==> src/rtl/stream_header_framer.sv <==
// stream_header_framer
//   Buffers an input sample stream in a small FIFO, forwards complete frames
//   (FRAME_START .. FRAME_END) and appends a header after every frame:
//   HEADER_START, HEADER_WORDS x HEADER, HEADER_END. The header carries the
//   frame count, the FRAME_START timestamp and the pixel count.
//
//   dtype codes (dtypes.v):
//     FRAME_START 0x10, FRAME_END 0x20, HEADER_START 0x40, HEADER 0x50,
//     HEADER_END 0x60, pixel types are any code with a bit in mask 0x0F.
//
// Ports
//   clki        in   clock, rising edge
//   reset       in   synchronous active-high reset
//   enable      in   frame-aligned capture enable
//   dvi         in   input valid
//   dtypei      in   input dtype
//   datai       in   input data
//   dvo         out  output valid
//   dtypeo      out  output dtype
//   datao       out  output data
//   overflow    out  sticky: a sample was dropped on a full FIFO
//   frame_count out  number of HEADER_END words emitted
module stream_header_framer #(
    parameter int unsigned STREAM_DATA_WIDTH = 16,
    parameter int unsigned HEADER_WORDS      = 16,
    parameter int unsigned FIFO_DEPTH_LOG2   = 3,
    parameter int unsigned DTYPE_WIDTH       = 8
) (
    input  logic                         clki,
    input  logic                         reset,
    input  logic                         enable,
    input  logic                         dvi,
    input  logic [DTYPE_WIDTH-1:0]       dtypei,
    input  logic [STREAM_DATA_WIDTH-1:0] datai,
    output logic                         dvo,
    output logic [DTYPE_WIDTH-1:0]       dtypeo,
    output logic [STREAM_DATA_WIDTH-1:0] datao,
    output logic                         overflow,
    output logic [31:0]                  frame_count
);

    localparam int unsigned DEPTH   = 1 << FIFO_DEPTH_LOG2;
    localparam int unsigned ENTRY_W = DTYPE_WIDTH + STREAM_DATA_WIDTH;
    localparam int unsigned CNT_W   = FIFO_DEPTH_LOG2 + 1;
    localparam int unsigned WIDX_W  = (HEADER_WORDS > 1) ? $clog2(HEADER_WORDS) : 1;

    localparam logic [DTYPE_WIDTH-1:0] DTYPE_FRAME_START  = DTYPE_WIDTH'(8'h10);
    localparam logic [DTYPE_WIDTH-1:0] DTYPE_FRAME_END    = DTYPE_WIDTH'(8'h20);
    localparam logic [DTYPE_WIDTH-1:0] DTYPE_HEADER_START = DTYPE_WIDTH'(8'h40);
    localparam logic [DTYPE_WIDTH-1:0] DTYPE_HEADER       = DTYPE_WIDTH'(8'h50);
    localparam logic [DTYPE_WIDTH-1:0] DTYPE_HEADER_END   = DTYPE_WIDTH'(8'h60);
    localparam logic [DTYPE_WIDTH-1:0] DTYPE_PIXEL_MASK   = DTYPE_WIDTH'(8'h0F);

    typedef enum logic [2:0] {
        ST_IDLE,
        ST_FRAME,
        ST_HDR_START,
        ST_HDR_DATA,
        ST_HDR_END
    } state_t;

    state_t                       state;
    logic [WIDX_W-1:0]            word_idx;
    logic [31:0]                  ts_counter;
    logic [31:0]                  timestamp;
    logic [31:0]                  pixel_count;

    logic [ENTRY_W-1:0]           mem [DEPTH];
    logic [FIFO_DEPTH_LOG2-1:0]   wr_ptr;
    logic [FIFO_DEPTH_LOG2-1:0]   rd_ptr;
    logic [CNT_W-1:0]             count;

    logic                         fifo_full_c;
    logic                         fifo_empty_c;
    logic                         wr_en_c;
    logic                         rd_en_c;
    logic [DTYPE_WIDTH-1:0]       head_dtype_c;
    logic [STREAM_DATA_WIDTH-1:0] head_data_c;
    logic [STREAM_DATA_WIDTH-1:0] hdr_word_c;

    // Full/empty come from the registered count, so a sample written this
    // cycle is popped no earlier than the next one.
    assign fifo_full_c  = (count == CNT_W'(DEPTH));
    assign fifo_empty_c = (count == '0);
    assign wr_en_c      = dvi && !fifo_full_c;
    assign rd_en_c      = ((state == ST_IDLE) || (state == ST_FRAME)) && !fifo_empty_c;
    assign {head_dtype_c, head_data_c} = mem[rd_ptr];

    // FIFO storage
    always_ff @(posedge clki) begin
        if (wr_en_c) begin
            mem[wr_ptr] <= {dtypei, datai};
        end
    end

    // FIFO pointers, occupancy and sticky overflow
    always_ff @(posedge clki) begin
        if (reset) begin
            wr_ptr   <= '0;
            rd_ptr   <= '0;
            count    <= '0;
            overflow <= 1'b0;
        end else begin
            if (wr_en_c) begin
                wr_ptr <= wr_ptr + FIFO_DEPTH_LOG2'(1);
            end
            if (rd_en_c) begin
                rd_ptr <= rd_ptr + FIFO_DEPTH_LOG2'(1);
            end
            case ({wr_en_c, rd_en_c})
                2'b10:   count <= count + CNT_W'(1);
                2'b01:   count <= count - CNT_W'(1);
                default: ;
            endcase
            if (dvi && fifo_full_c) begin
                overflow <= 1'b1;
            end
        end
    end

    // Header payload word for the current word index; unused words are zero
    always_comb begin
        hdr_word_c = '0;
        if (STREAM_DATA_WIDTH == 32) begin
            case (word_idx)
                WIDX_W'(0): hdr_word_c = STREAM_DATA_WIDTH'(frame_count);
                WIDX_W'(1): hdr_word_c = STREAM_DATA_WIDTH'(timestamp);
                WIDX_W'(2): hdr_word_c = STREAM_DATA_WIDTH'(pixel_count);
                default:    hdr_word_c = '0;
            endcase
        end else begin
            case (word_idx)
                WIDX_W'(0): hdr_word_c = STREAM_DATA_WIDTH'(frame_count[15:0]);
                WIDX_W'(1): hdr_word_c = STREAM_DATA_WIDTH'(frame_count[31:16]);
                WIDX_W'(2): hdr_word_c = STREAM_DATA_WIDTH'(timestamp[15:0]);
                WIDX_W'(3): hdr_word_c = STREAM_DATA_WIDTH'(timestamp[31:16]);
                WIDX_W'(4): hdr_word_c = STREAM_DATA_WIDTH'(pixel_count[15:0]);
                WIDX_W'(5): hdr_word_c = STREAM_DATA_WIDTH'(pixel_count[31:16]);
                default:    hdr_word_c = '0;
            endcase
        end
    end

    // Framing FSM with registered stream outputs
    always_ff @(posedge clki) begin
        if (reset) begin
            state       <= ST_IDLE;
            dvo         <= 1'b0;
            dtypeo      <= '0;
            datao       <= '0;
            frame_count <= '0;
            ts_counter  <= '0;
            timestamp   <= '0;
            pixel_count <= '0;
            word_idx    <= '0;
        end else begin
            ts_counter <= ts_counter + 32'd1;
            dvo        <= 1'b0;
            case (state)
                ST_IDLE: begin
                    // Everything is discarded until an enabled FRAME_START
                    if (rd_en_c && enable && (head_dtype_c == DTYPE_FRAME_START)) begin
                        state       <= ST_FRAME;
                        dvo         <= 1'b1;
                        dtypeo      <= head_dtype_c;
                        datao       <= head_data_c;
                        timestamp   <= ts_counter;
                        pixel_count <= '0;
                    end
                end
                ST_FRAME: begin
                    // enable is ignored here so a frame is never truncated
                    if (rd_en_c) begin
                        dvo    <= 1'b1;
                        dtypeo <= head_dtype_c;
                        datao  <= head_data_c;
                        if (head_dtype_c == DTYPE_FRAME_START) begin
                            timestamp   <= ts_counter;
                            pixel_count <= '0;
                        end else if (head_dtype_c == DTYPE_FRAME_END) begin
                            state <= ST_HDR_START;
                        end else if (|(head_dtype_c & DTYPE_PIXEL_MASK)) begin
                            pixel_count <= pixel_count + 32'd1;
                        end
                    end
                end
                ST_HDR_START: begin
                    dvo      <= 1'b1;
                    dtypeo   <= DTYPE_HEADER_START;
                    datao    <= '0;
                    word_idx <= '0;
                    state    <= ST_HDR_DATA;
                end
                ST_HDR_DATA: begin
                    dvo      <= 1'b1;
                    dtypeo   <= DTYPE_HEADER;
                    datao    <= hdr_word_c;
                    word_idx <= word_idx + WIDX_W'(1);
                    if (word_idx == WIDX_W'(HEADER_WORDS - 1)) begin
                        state <= ST_HDR_END;
                    end
                end
                ST_HDR_END: begin
                    dvo         <= 1'b1;
                    dtypeo      <= DTYPE_HEADER_END;
                    datao       <= '0;
                    frame_count <= frame_count + 32'd1;
                    state       <= enable ? ST_FRAME : ST_IDLE;
                end
                default: state <= ST_IDLE;
            endcase
        end
    end

endmodule
==> config.mk <==
export PLATFORM = asap7
export DESIGN_NAME = stream_header_framer
export DESIGN_NICKNAME = d
export VERILOG_FILES = /design/src/rtl/stream_header_framer.sv
export SDC_FILE = /design/constraint.sdc
export NUM_CORES = 1
export LEC_CHECK = 0
export ABC_CLOCK_PERIOD_IN_PS = 460
export BUFFER_PORTS_ARGS = -buffer_cell BUFx2_ASAP7_75t_R
export CAP_MARGIN = 20
export CORE_MARGIN = 1.2
export CORE_UTILIZATION = 60
export CORNER = TC
export DETAILED_ROUTE_END_ITERATION = 7
export PLACE_DENSITY = 0.88
export SKIP_LAST_GASP = 1
export SYNTH_ARGS = -nofsm -noshare
export SYNTH_HDL_FRONTEND = slang
export SYNTH_SLANG_ARGS = --single-unit
==> constraint.sdc <==
# times in ps, capacitances in fF
create_clock -name clki -period 460 [get_ports clki]
set_input_delay 0 -clock clki [delete_from_list [all_inputs] [get_ports clki]]
set_output_delay 0 -clock clki [all_outputs]
set_load 1 [all_outputs]
==> results of run 1 <==
==> kinds of logic after synthesis <==
group,Yosys count
xor+xnor,31
simple gates,687
buf+inv,344
flops,366
compound gates,569
==> cell usage after synthesis <==
| master | instances |
|---|---|
| AO21x1 | 231 |
| AO32x1 | 21 |
| XNOR2x2 | 17 |
| AOI21x1 | 12 |
| NAND2x1 | 141 |
| OR3x2 | 1 |
| NOR2x1 | 203 |
| BUFx6f | 3 |
| OR4x1 | 46 |
| AO221x1 | 3 |
| AOI221x1 | 5 |
| INVx1 | 191 |
| OA31x2 | 2 |
| BUFx4f | 7 |
| OAI21x1 | 33 |
| XOR2x2 | 13 |
| OR2x2 | 42 |
| OR5x1 | 14 |
| OA211x2 | 116 |
| AO22x1 | 3 |
| BUFx3 | 8 |
| BUFx2 | 134 |
| AND2x2 | 47 |
| AOI22x1 | 1 |
| XNOR2x1 | 1 |
| AOI211x1 | 48 |
| AND3x1 | 60 |
| AND2x4 | 2 |
| OA22x2 | 2 |
| OR3x1 | 119 |
| OAI22x1 | 51 |
| OA21x2 | 39 |
| INVx2 | 1 |
| AND5x1 | 3 |
| NOR3x1 | 2 |
| AO211x2 | 2 |
| DFFHQNx1 | 366 |
| AND3x2 | 1 |
| AND4x1 | 6 |
==> tightest hold or removal path, cell delays in order <==
cell and delay (ps):
BUFx2 13, BUFx2 15, BUFx2 16, BUFx3 19, INVx3 28, AND3x1 27
==> power breakdown <==
part / internal (mW) / leakage [nW] / total (mW) / switching (mW)
combinational: 0.456 / 168 / 0.831 / 0.375
sequential: 1.17 / 81.3 / 1.28 / 0.108
clock: 0.430 / 14.3 / 0.765 / 0.335
total: 2.05 / 264 / 2.87 / 0.818
==> metrics by stage <==
step | setup WS, ps | power [mW] | instances | cell area [um^2] | utilization [%]
floorplan | 33.1 | 1.99 | 1997 | 258 | -
global placement | 20.5 | 2.07 | 2151 | 264 | 62.2
detailed placement | 14.7 | 2.08 | 2151 | 264 | 62.2
CTS | 1.95 | 2.85 | 2384 | 287 | 67.5
global route | 0.884 | 2.94 | 2388 | 287 | 67.7
finish | 7.73 | 2.87 | 2388 | 287 | 67.7
==> state kept, by name, indices dropped and copies added (netlist names), 8 cells and up, named ones only <==
name,flops
frame_count,32
dtypeo,8
timestamp,32
ts_counter,32
datao,16
pixel_count,32
mem,192
==> area by class of cell <==
| type | count | share of cell area, % |
|---|---|---|
| clock inverter | 2 | 0.137 |
| timing repair buffer | 316 | 8.82 |
| clock buffer | 73 | 3.72 |
| sequential | 366 | 37.2 |
| tap | 152 | 1.54 |
| multi-input combinational | 1287 | 45.6 |
| inverter | 192 | 2.95 |
==> per-layer routing <==
layer | vias up | track usage, %
M7 | - | 0
M6 | 0 | 0
M5 | 2 | 2.74
M4 | 153 | 3.09
M3 | 1284 | 26.4
M2 | 10100 | 26.7
M1 | 7282 | -
==> worst paths after layout <==
check	endpoint	slack, ps	cells after the start	startpoint
max	datao[15]$_SDFFE_PP0P_	8	10	register
min	ts_counter[16]$_SDFF_PP0_	6	6	reset
max reg2reg	datao[15]$_SDFFE_PP0P_	8	10	register
min reg2reg	timestamp[4]$_SDFFE_PP0P_	60	1	ts_counter[4]$_SDFF_PP0_
==> repair_timing <==
item | CTS | global route
endpoints found under the setup margin | 0 | 63
setup buffers | 0 | 4
hold buffers | 158 | 0
hold endpoints to repair | 238 | 0
resized for setup | 0 | 2
==> run metrics, run 1 <==
footprint of the multi-input gates 131 um^2; Filler cells 2002; final sum of negative setup slack 0 ps; global route overflow 0; number of global-route vias before repair 17300; Hold/Removal Path Class in -> reg; M2 WL 1.87 mm; FF/Latch Area 107 um^2; largest net degree at the start of global routing 67; boundary pin count 86; DR iter-0 viols 546; # H-tree levels 2; WL final 5.50 mm; top cells by area, synth DFFHQNx1 (41%), AO21x1 (7.8%), NOR2x1 (6.9%), OA211x2 (5.2%), NAND2x1 (4.8%); Critical Path End Type register; CP max stage delay 86 ps; setup violators final 0; register area share after synthesis 41.4%; CTS tree done; flops & latches, synth 366; first-pass GRT wire length 8.63 mm; crit path kind reg -> reg; wire per inst 2.30 um; WP buf/inv 2; die area 535 um^2; most frequent cells in the layout DFFHQNx1 (365), BUFx2 (258), AO21x1 (231); Peak Freq 2210 MHz; Final period util 98.3%; Critical-path top delay cell DFFHQNx3; VDD IR-drop max 0.00374 V; # diodes 0; wire length on M3 2.82 mm; CTS root buffer BUFx4; largest family of logic cells by synthesized area compound AO/OA/AOI/OAI gates; Final Wtd Congestion 0.597; Num CTS Buffers 43; RSZ-0062 raised after global routing no; share of cells above drive strength 1 30.4%; Pwr Density 10000 nW/um^2; Yosys cell types 39; Max-cap violations 0; height of the die 23.1 um; yosys warns 1; Final nets 2234; crit start category register; fraction of the mapped netlist area in simple logic gates 23.9%; Clock Latency Late Sink 104 ps; Leakage 264 nW; Synth top area share 41.4%; routed length on M4 658 um; status completed; fin crit period 452 ps; Adder-Cell Fraction of Synth Area 0%; Post-Synthesis Cells 1997; Mapped Nets 2025; XOR/XNOR Fraction of Synth Area 1.93%; total iterations of the first detailed-routing run 6; CORE AREA 424 um^2; Die X 23.1 um; hold slack 5.65 ps; Worst Tran Pin Value 256 ps; DP Wirelength 3.59 mm; Max Transition Viols Final 0; compound-gate portion of the synthesized area 25.0%; remaining routing DRC violations 0; Layout area overhead 11.3%; Netlist Area Pre-Place 258 um^2; Worst Skew 7.53 ps; via count 18800; worst-path maximum fanout 20; clock sink count 366; slew margin rel. 20.0%; initial core utilization 60.8%; most common cell after layout, fill and taps aside DFFHQNx1; Avg Inst Size Synth 0.129 um^2; Reg clk slew, reported paths 16 ps; vias per std cell 7.86; PortBufs 85; WP data required 554 ps; Yosys top cell by area DFFHQNx1; final hold viol count 0; # rows 76; All-Layer GR Usage 12.2%; Routed Antenna Nets 0; critical path arrival 546 ps; Bufs on Longest Clock Path 3; Worst path top cell family by delay compound AO/OA/AOI/OAI gates; crit path cell chain BUFx3, AND2x2, AO211x2, OA211x2, OR4x1, OR4x1, OA22x2, BUFx3, AO21x1, OA211x2
Power figures use the tool's default switching activity.
==> run 2, diff against run 1 <==
- PLACE_DENSITY: 0.88 -> 0.8
==> run metrics, run 2 (synthesis gave the netlist of run 1 again) <==
final hold viol count 0 (unchanged); Post-Place Setup Slack 16.6 ps (+1.83 ps); Bufs on Longest Clock Path 3 (unchanged); CORE AREA 424 um^2 (unchanged); All-Layer GR Usage 12.2% (about the same); Worst Skew 10.3 ps (+2.80 ps); Reg clk slew, reported paths 16 ps (about the same); largest register by flop count mem; clock sink count 366 (unchanged); share of cells above drive strength 1 30.3% (-0.094 points); Num CTS Buffers 44 (+2.3%); Filler cells 2050 (+2.4%); wire length on M3 2.80 mm (-0.74%); CTS root buffer BUFx4; Layout area overhead 11.4% (about the same); Pwr Density 9940 nW/um^2 (-0.57%); RSZ-0062 raised after global routing yes; CP max stage delay 93 ps (+7 ps); Clock Latency Late Sink 105 ps (about the same); vias per std cell 7.85 (-0.15%); total iterations of the first detailed-routing run 4 (-2); Die X 23.1 um (unchanged); Worst Tran Pin Value 375 ps (+118 ps); Hold/Removal Path Class in -> reg; DP Wirelength 3.62 mm (+0.73%); # H-tree levels 2 (unchanged); critical path arrival 591 ps (+45 ps); Max Transition Viols Final 51 (+51); # diodes 0 (unchanged); fin crit period 497 ps (+44.3 ps); Total Power 2.86 mW (-0.54%); VDD IR-drop max 0.00498 V (+33%); boundary pin count 86 (unchanged); failing checks slew limit, setup timing; Final Wtd Congestion 0.585 (-1.9%); CTS tree done; height of the die 23.1 um (unchanged); Critical Path End Type register; Cell Area, Placed 264 um^2 (+0.14%); crit path kind reg -> reg; setup violators final 8 (+8); Final period util 108% (+9.6 points); final core occ 67.7% (about the same); Critical-path top delay cell OA211x2; Routed Antenna Nets 0 (unchanged); placed cells 2152 (+0.046%); WP data required 554 ps (about the same); hold slack 10.3 ps (+4.67 ps); remaining routing DRC violations 0 (unchanged); slew margin rel. -17.1% (-37 points); WL final 5.54 mm (+0.67%); global route overflow 0 (unchanged); most frequent cells in the layout DFFHQNx1 (365), BUFx2 (256), AO21x1 (231); status complete, but fails checks; Leakage 265 nW (+0.64%); largest net degree at the start of global routing 129 (+93%); Finished Layout Cells 2385 (-0.13%); number of global-route vias before repair 16700 (-3.8%); M2 WL 2.00 mm (+7.3%); Setup WS post-layout -36.5 ps (-44.3 ps); Peak Freq 2010 MHz (-8.9%); Max-cap violations 0 (unchanged); # rows 76 (unchanged); most common cell after layout, fill and taps aside DFFHQNx1; die area 535 um^2 (unchanged); routed length on M4 580 um (-12%); final sum of negative setup slack -184 ps (-184 ps); crit path cell chain BUFx6f, BUFx6f, OA211x2, OR3x1, AO32x1, AO21x1, OA211x2; crit start category register; wire per inst 2.32 um (+0.80%); WP buf/inv 2 (unchanged); via count 18700 (-0.27%); Design Area, Final 287 um^2 (about the same); worst-path maximum fanout 128 (+540%); PortBufs 85 (unchanged); Final nets 2238 (+0.18%); DR iter-0 viols 609 (+12%); first-pass GRT wire length 8.57 mm (-0.70%); Worst path top cell family by delay compound AO/OA/AOI/OAI gates; number of flip-flops in the largest register 192 (unchanged); initial core utilization 60.8% (unchanged)
## run 2: cell types whose count changed in the layout (fill, tap and decap cells not counted), moves of 2 or more
cell    delta
BUFx10     +4
BUFx2      -2
BUFx3      -2
BUFx4f     -3
## run 2: path summary, 6_finish.rpt
check | startpoint | end | slack, ps | depth (start not counted)
worst min-delay path | dvi | wr_ptr[0]$_SDFFE_PP0P_ | 10 | 7
worst min register to register | ts_counter[31]$_SDFF_PP0_ | timestamp[31]$_SDFFE_PP0P_ | 61 | 1
worst max-delay path | register | datao[3]$_SDFFE_PP0P_ | -37 | 7
worst max register to register | register | datao[3]$_SDFFE_PP0P_ | -37 | 7
## run 2: power breakdown
| group | internal [mW] | switching [mW] | leakage [nW] |
|---|---|---|---|
| Sequential | 1.17 | 0.108 | 81.3 |
| Clock | 0.406 | 0.330 | 13.4 |
| Combinational | 0.469 | 0.375 | 171 |
| Total | 2.04 | 0.813 | 265 |
## run 2: cell type report
| cell class | instances | area (um^2) | area share, % |
|---|---|---|---|
| Clock buffer | 68 | 10.1 | 3.50 |
| Clock inverter | 1 | 0.117 | 0.0406 |
| Inverter | 192 | 8.46 | 2.94 |
| Multi-Input combinational cell | 1287 | 131 | 45.6 |
| Sequential cell | 366 | 107 | 37.2 |
| Tap cell | 152 | 4.43 | 1.54 |
| Timing Repair Buffer | 319 | 26.3 | 9.16 |
## run 2: repair_timing
item | 4_1_cts | 5_1_grt
resized for setup | 0 | 7
endpoints found under the setup margin | 0 | 41
setup buffers | 0 | 3
hold endpoints to repair | 324 | 0
hold buffers | 159 | 0
## run 2: worst register-to-register path: stages, from the launching register on
cell and delay (ps):
DFFHQNx3 84, BUFx6f 31, BUFx6f 40, OA211x2 203, OR3x1 34, AO32x1 36
AO21x1 24, OA211x2 35
## run 2: routing by layer
layer	global-route usage [%]	share of wire [%]
M7	0	0
M6	0	0
M5	2.58	2.8
M4	2.44	10
M3	25.8	51
M2	28.1	36
==> run 3, diff against run 2 <==
--- a/config.mk
+++ b/config.mk
@@ -13,4 +13,5 @@
 export CORNER = TC
 export DETAILED_ROUTE_END_ITERATION = 7
+export MAX_ROUTING_LAYER = M5
 export PLACE_DENSITY = 0.8
 export SKIP_LAST_GASP = 1
==> constraint.sdc (replaced) <==
# times in ps, capacitances in fF
create_clock -name clki -period 460 [get_ports clki]
set_input_delay 0 -clock clki [delete_from_list [all_inputs] [get_ports clki]]
set_output_delay 0 -clock clki [all_outputs]
set_load 5 [all_outputs]
==> run metrics, run 3 (synthesis gave the netlist of run 1 again) <==
most common cell after layout, fill and taps aside DFFHQNx1; final core occ 68.3% (+0.65 points); height of the die 23.1 um (unchanged); Post-Place Setup Slack 15.4 ps (-1.16 ps); first-pass GRT wire length 8.54 mm (-0.34%); Hold/Removal Path Class in -> reg; Max Transition Viols Final 0 (-100%); crit start category register; initial core utilization 60.8% (unchanged); Critical Path End Type register; slew margin rel. 14.4% (+31 points); Worst Skew 8.54 ps (-1.79 ps); Final Wtd Congestion 0.656 (+12%); die area 535 um^2 (unchanged); Reg-to-Reg End pixel_count[26]$_SDFFE_PP0P_; Setup WS post-layout -2.11 ps (+34.4 ps); Peak Freq 2160 MHz (+7.5%); Max-cap violations 0 (unchanged); # rows 76 (unchanged); WL final 5.54 mm (about the same); HP Start datai[0]; failing checks setup timing; largest net degree at the start of global routing 129 (unchanged); final sum of negative setup slack -2.21 ps (+182 ps); Routed Antenna Nets 0 (unchanged); Leakage 270 nW (+1.7%); largest register by flop count mem; Layout area overhead 12.4%; # H-tree levels 2 (unchanged); combinational share of power 30.5% (+1.0 points); DR iter-0 viols 568 (-6.7%); Finished Layout Cells 2406 (+0.88%); Pwr Density 10000 nW/um^2 (+0.77%); Die X 23.1 um (unchanged); vias per std cell 7.80 (-0.63%); Worst Tran Pin Value 274 ps (-101 ps); Clk pwr share 25.6% (-0.2 points); share of cells above drive strength 1 31.1% (+0.83 points); CORE AREA 424 um^2 (unchanged); Filler cells 2109 (+2.9%); # diodes 0 (unchanged); total iterations of the first detailed-routing run 4 (unchanged); Total Power 2.91 mW (+1.7%); WP data required 541 ps (-14 ps); All-Layer GR Usage 15.8% (+3.6 points); VDD IR-drop max 0.00540 V (+8.4%); hold slack 10.4 ps (+0.0703 ps); boundary pin count 86 (unchanged); DP Wirelength 3.57 mm (-1.3%); Cell Area, Placed 264 um^2 (about the same); wire per inst 2.30 um (-0.85%); Final nets 2250 (+0.54%); placed cells 2150 (-0.093%); Reg clk slew, reported paths 16 ps (about the same); setup violators final 2 (-6); clock sink count 366 (unchanged); PortBufs 85 (unchanged); via count 18800 (+0.25%); fin crit period 462 ps (-34.4 ps); Bufs on Longest Clock Path 3 (unchanged); crit path kind reg -> reg; P_int 2.08 mW (+1.6%); CTS tree done; WHS Path Cells 7 (unchanged); number of flip-flops in the largest register 192 (unchanged); critical path arrival 543 ps (-48 ps); number of global-route vias before repair 16900 (+1.2%); most frequent cells in the layout DFFHQNx1 (365), BUFx2 (262), AO21x1 (231); part of the power in registers 43.9% (-0.8 points); Net Sw Power 0.830 mW (+2.1%); global route overflow 0 (unchanged); final hold viol count 0 (unchanged); status complete, but fails checks; Design Area, Final 290 um^2 (+0.96%); CTS root buffer BUFx4; worst hold endpoint mem[6][0]$_DFFE_PP_; reg2reg setup slack -2 ps (+34 ps); Clock Latency Late Sink 106 ps (about the same); Num CTS Buffers 44 (unchanged); RSZ-0062 raised after global routing yes; Worst R2R Path Depth 10 (+3); remaining routing DRC violations 0 (unchanged); worst-path maximum fanout 8 (-94%); switch share 28.6% (+0.096 points); Final period util 100% (-7.5 points)
## run 3: timing repair
| item | 4_1_cts | 5_1_grt |
|---|---|---|
| setup endpoints to repair | 0 | 47 |
| resized for setup | 0 | 19 |
| endpoints found under the hold margin | 348 | 1 |
| setup buffers | 0 | 13 |
| hold buffers | 159 | 1 |
## run 3: layout make-up
type                       count  area [um^2]  share of cell area (%)
multi-input combinational   1287          131                    45.3
clock inverter                 5        0.642                   0.221
clock buffer                  73         10.2                    3.51
inverter                     192         8.46                    2.92
tap                          152         4.43                    1.53
timing repair buffer         331         28.3                    9.75
sequential                   366          107                    36.8
## run 3: how the worst max path moves through the flow
stage	endpoint	cells after the start	start	slack (ps)
finish	pixel_count[26]$_SDFFE_PP0P_	10	register	-2
global route	pixel_count[26]$_SDFFE_PP0P_	11	register	-7
CTS	timestamp[25]$_SDFFE_PP0P_	10	register	5
detailed placement	timestamp[26]$_SDFFE_PP0P_	10	register	15
global placement	timestamp[28]$_SDFFE_PP0P_	11	register	23
floorplan	ts_counter[31]$_SDFF_PP0_	9	ts_counter[3]$_SDFF_PP0_	33
## run 3: power by group through the flow
stage / Clock, mW / Combinational, mW / Sequential (mW)
2_1_floorplan: 0 / 0.705 / 1.29
3_3_place_gp: 0 / 0.781 / 1.30
3_5_place_dp: 0 / 0.788 / 1.30
4_1_cts: 0.747 / 0.823 / 1.27
5_1_grt: 0.778 / 0.927 / 1.28
6_report: 0.744 / 0.887 / 1.27
## run 3: critical path: stages (launching register included)
cell and delay, ps:
DFFHQNx3 83, BUFx6f 30, AND2x2 21, AO211x2 22, OA211x2 36, OR4x1 37, OR4x1 53, OA22x2 54
BUFx12f 29, OR5x1 50, AOI221x1 16
## run 3: layer usage
layer	GRT usage, %	up-vias	routed length, um
M7	-	-	0
M6	-	0	0
M5	2.60	0	161
M4	2.78	148	595
M3	25.5	1241	2750
M2	28.0	10100	2030
M1	-	7316	-
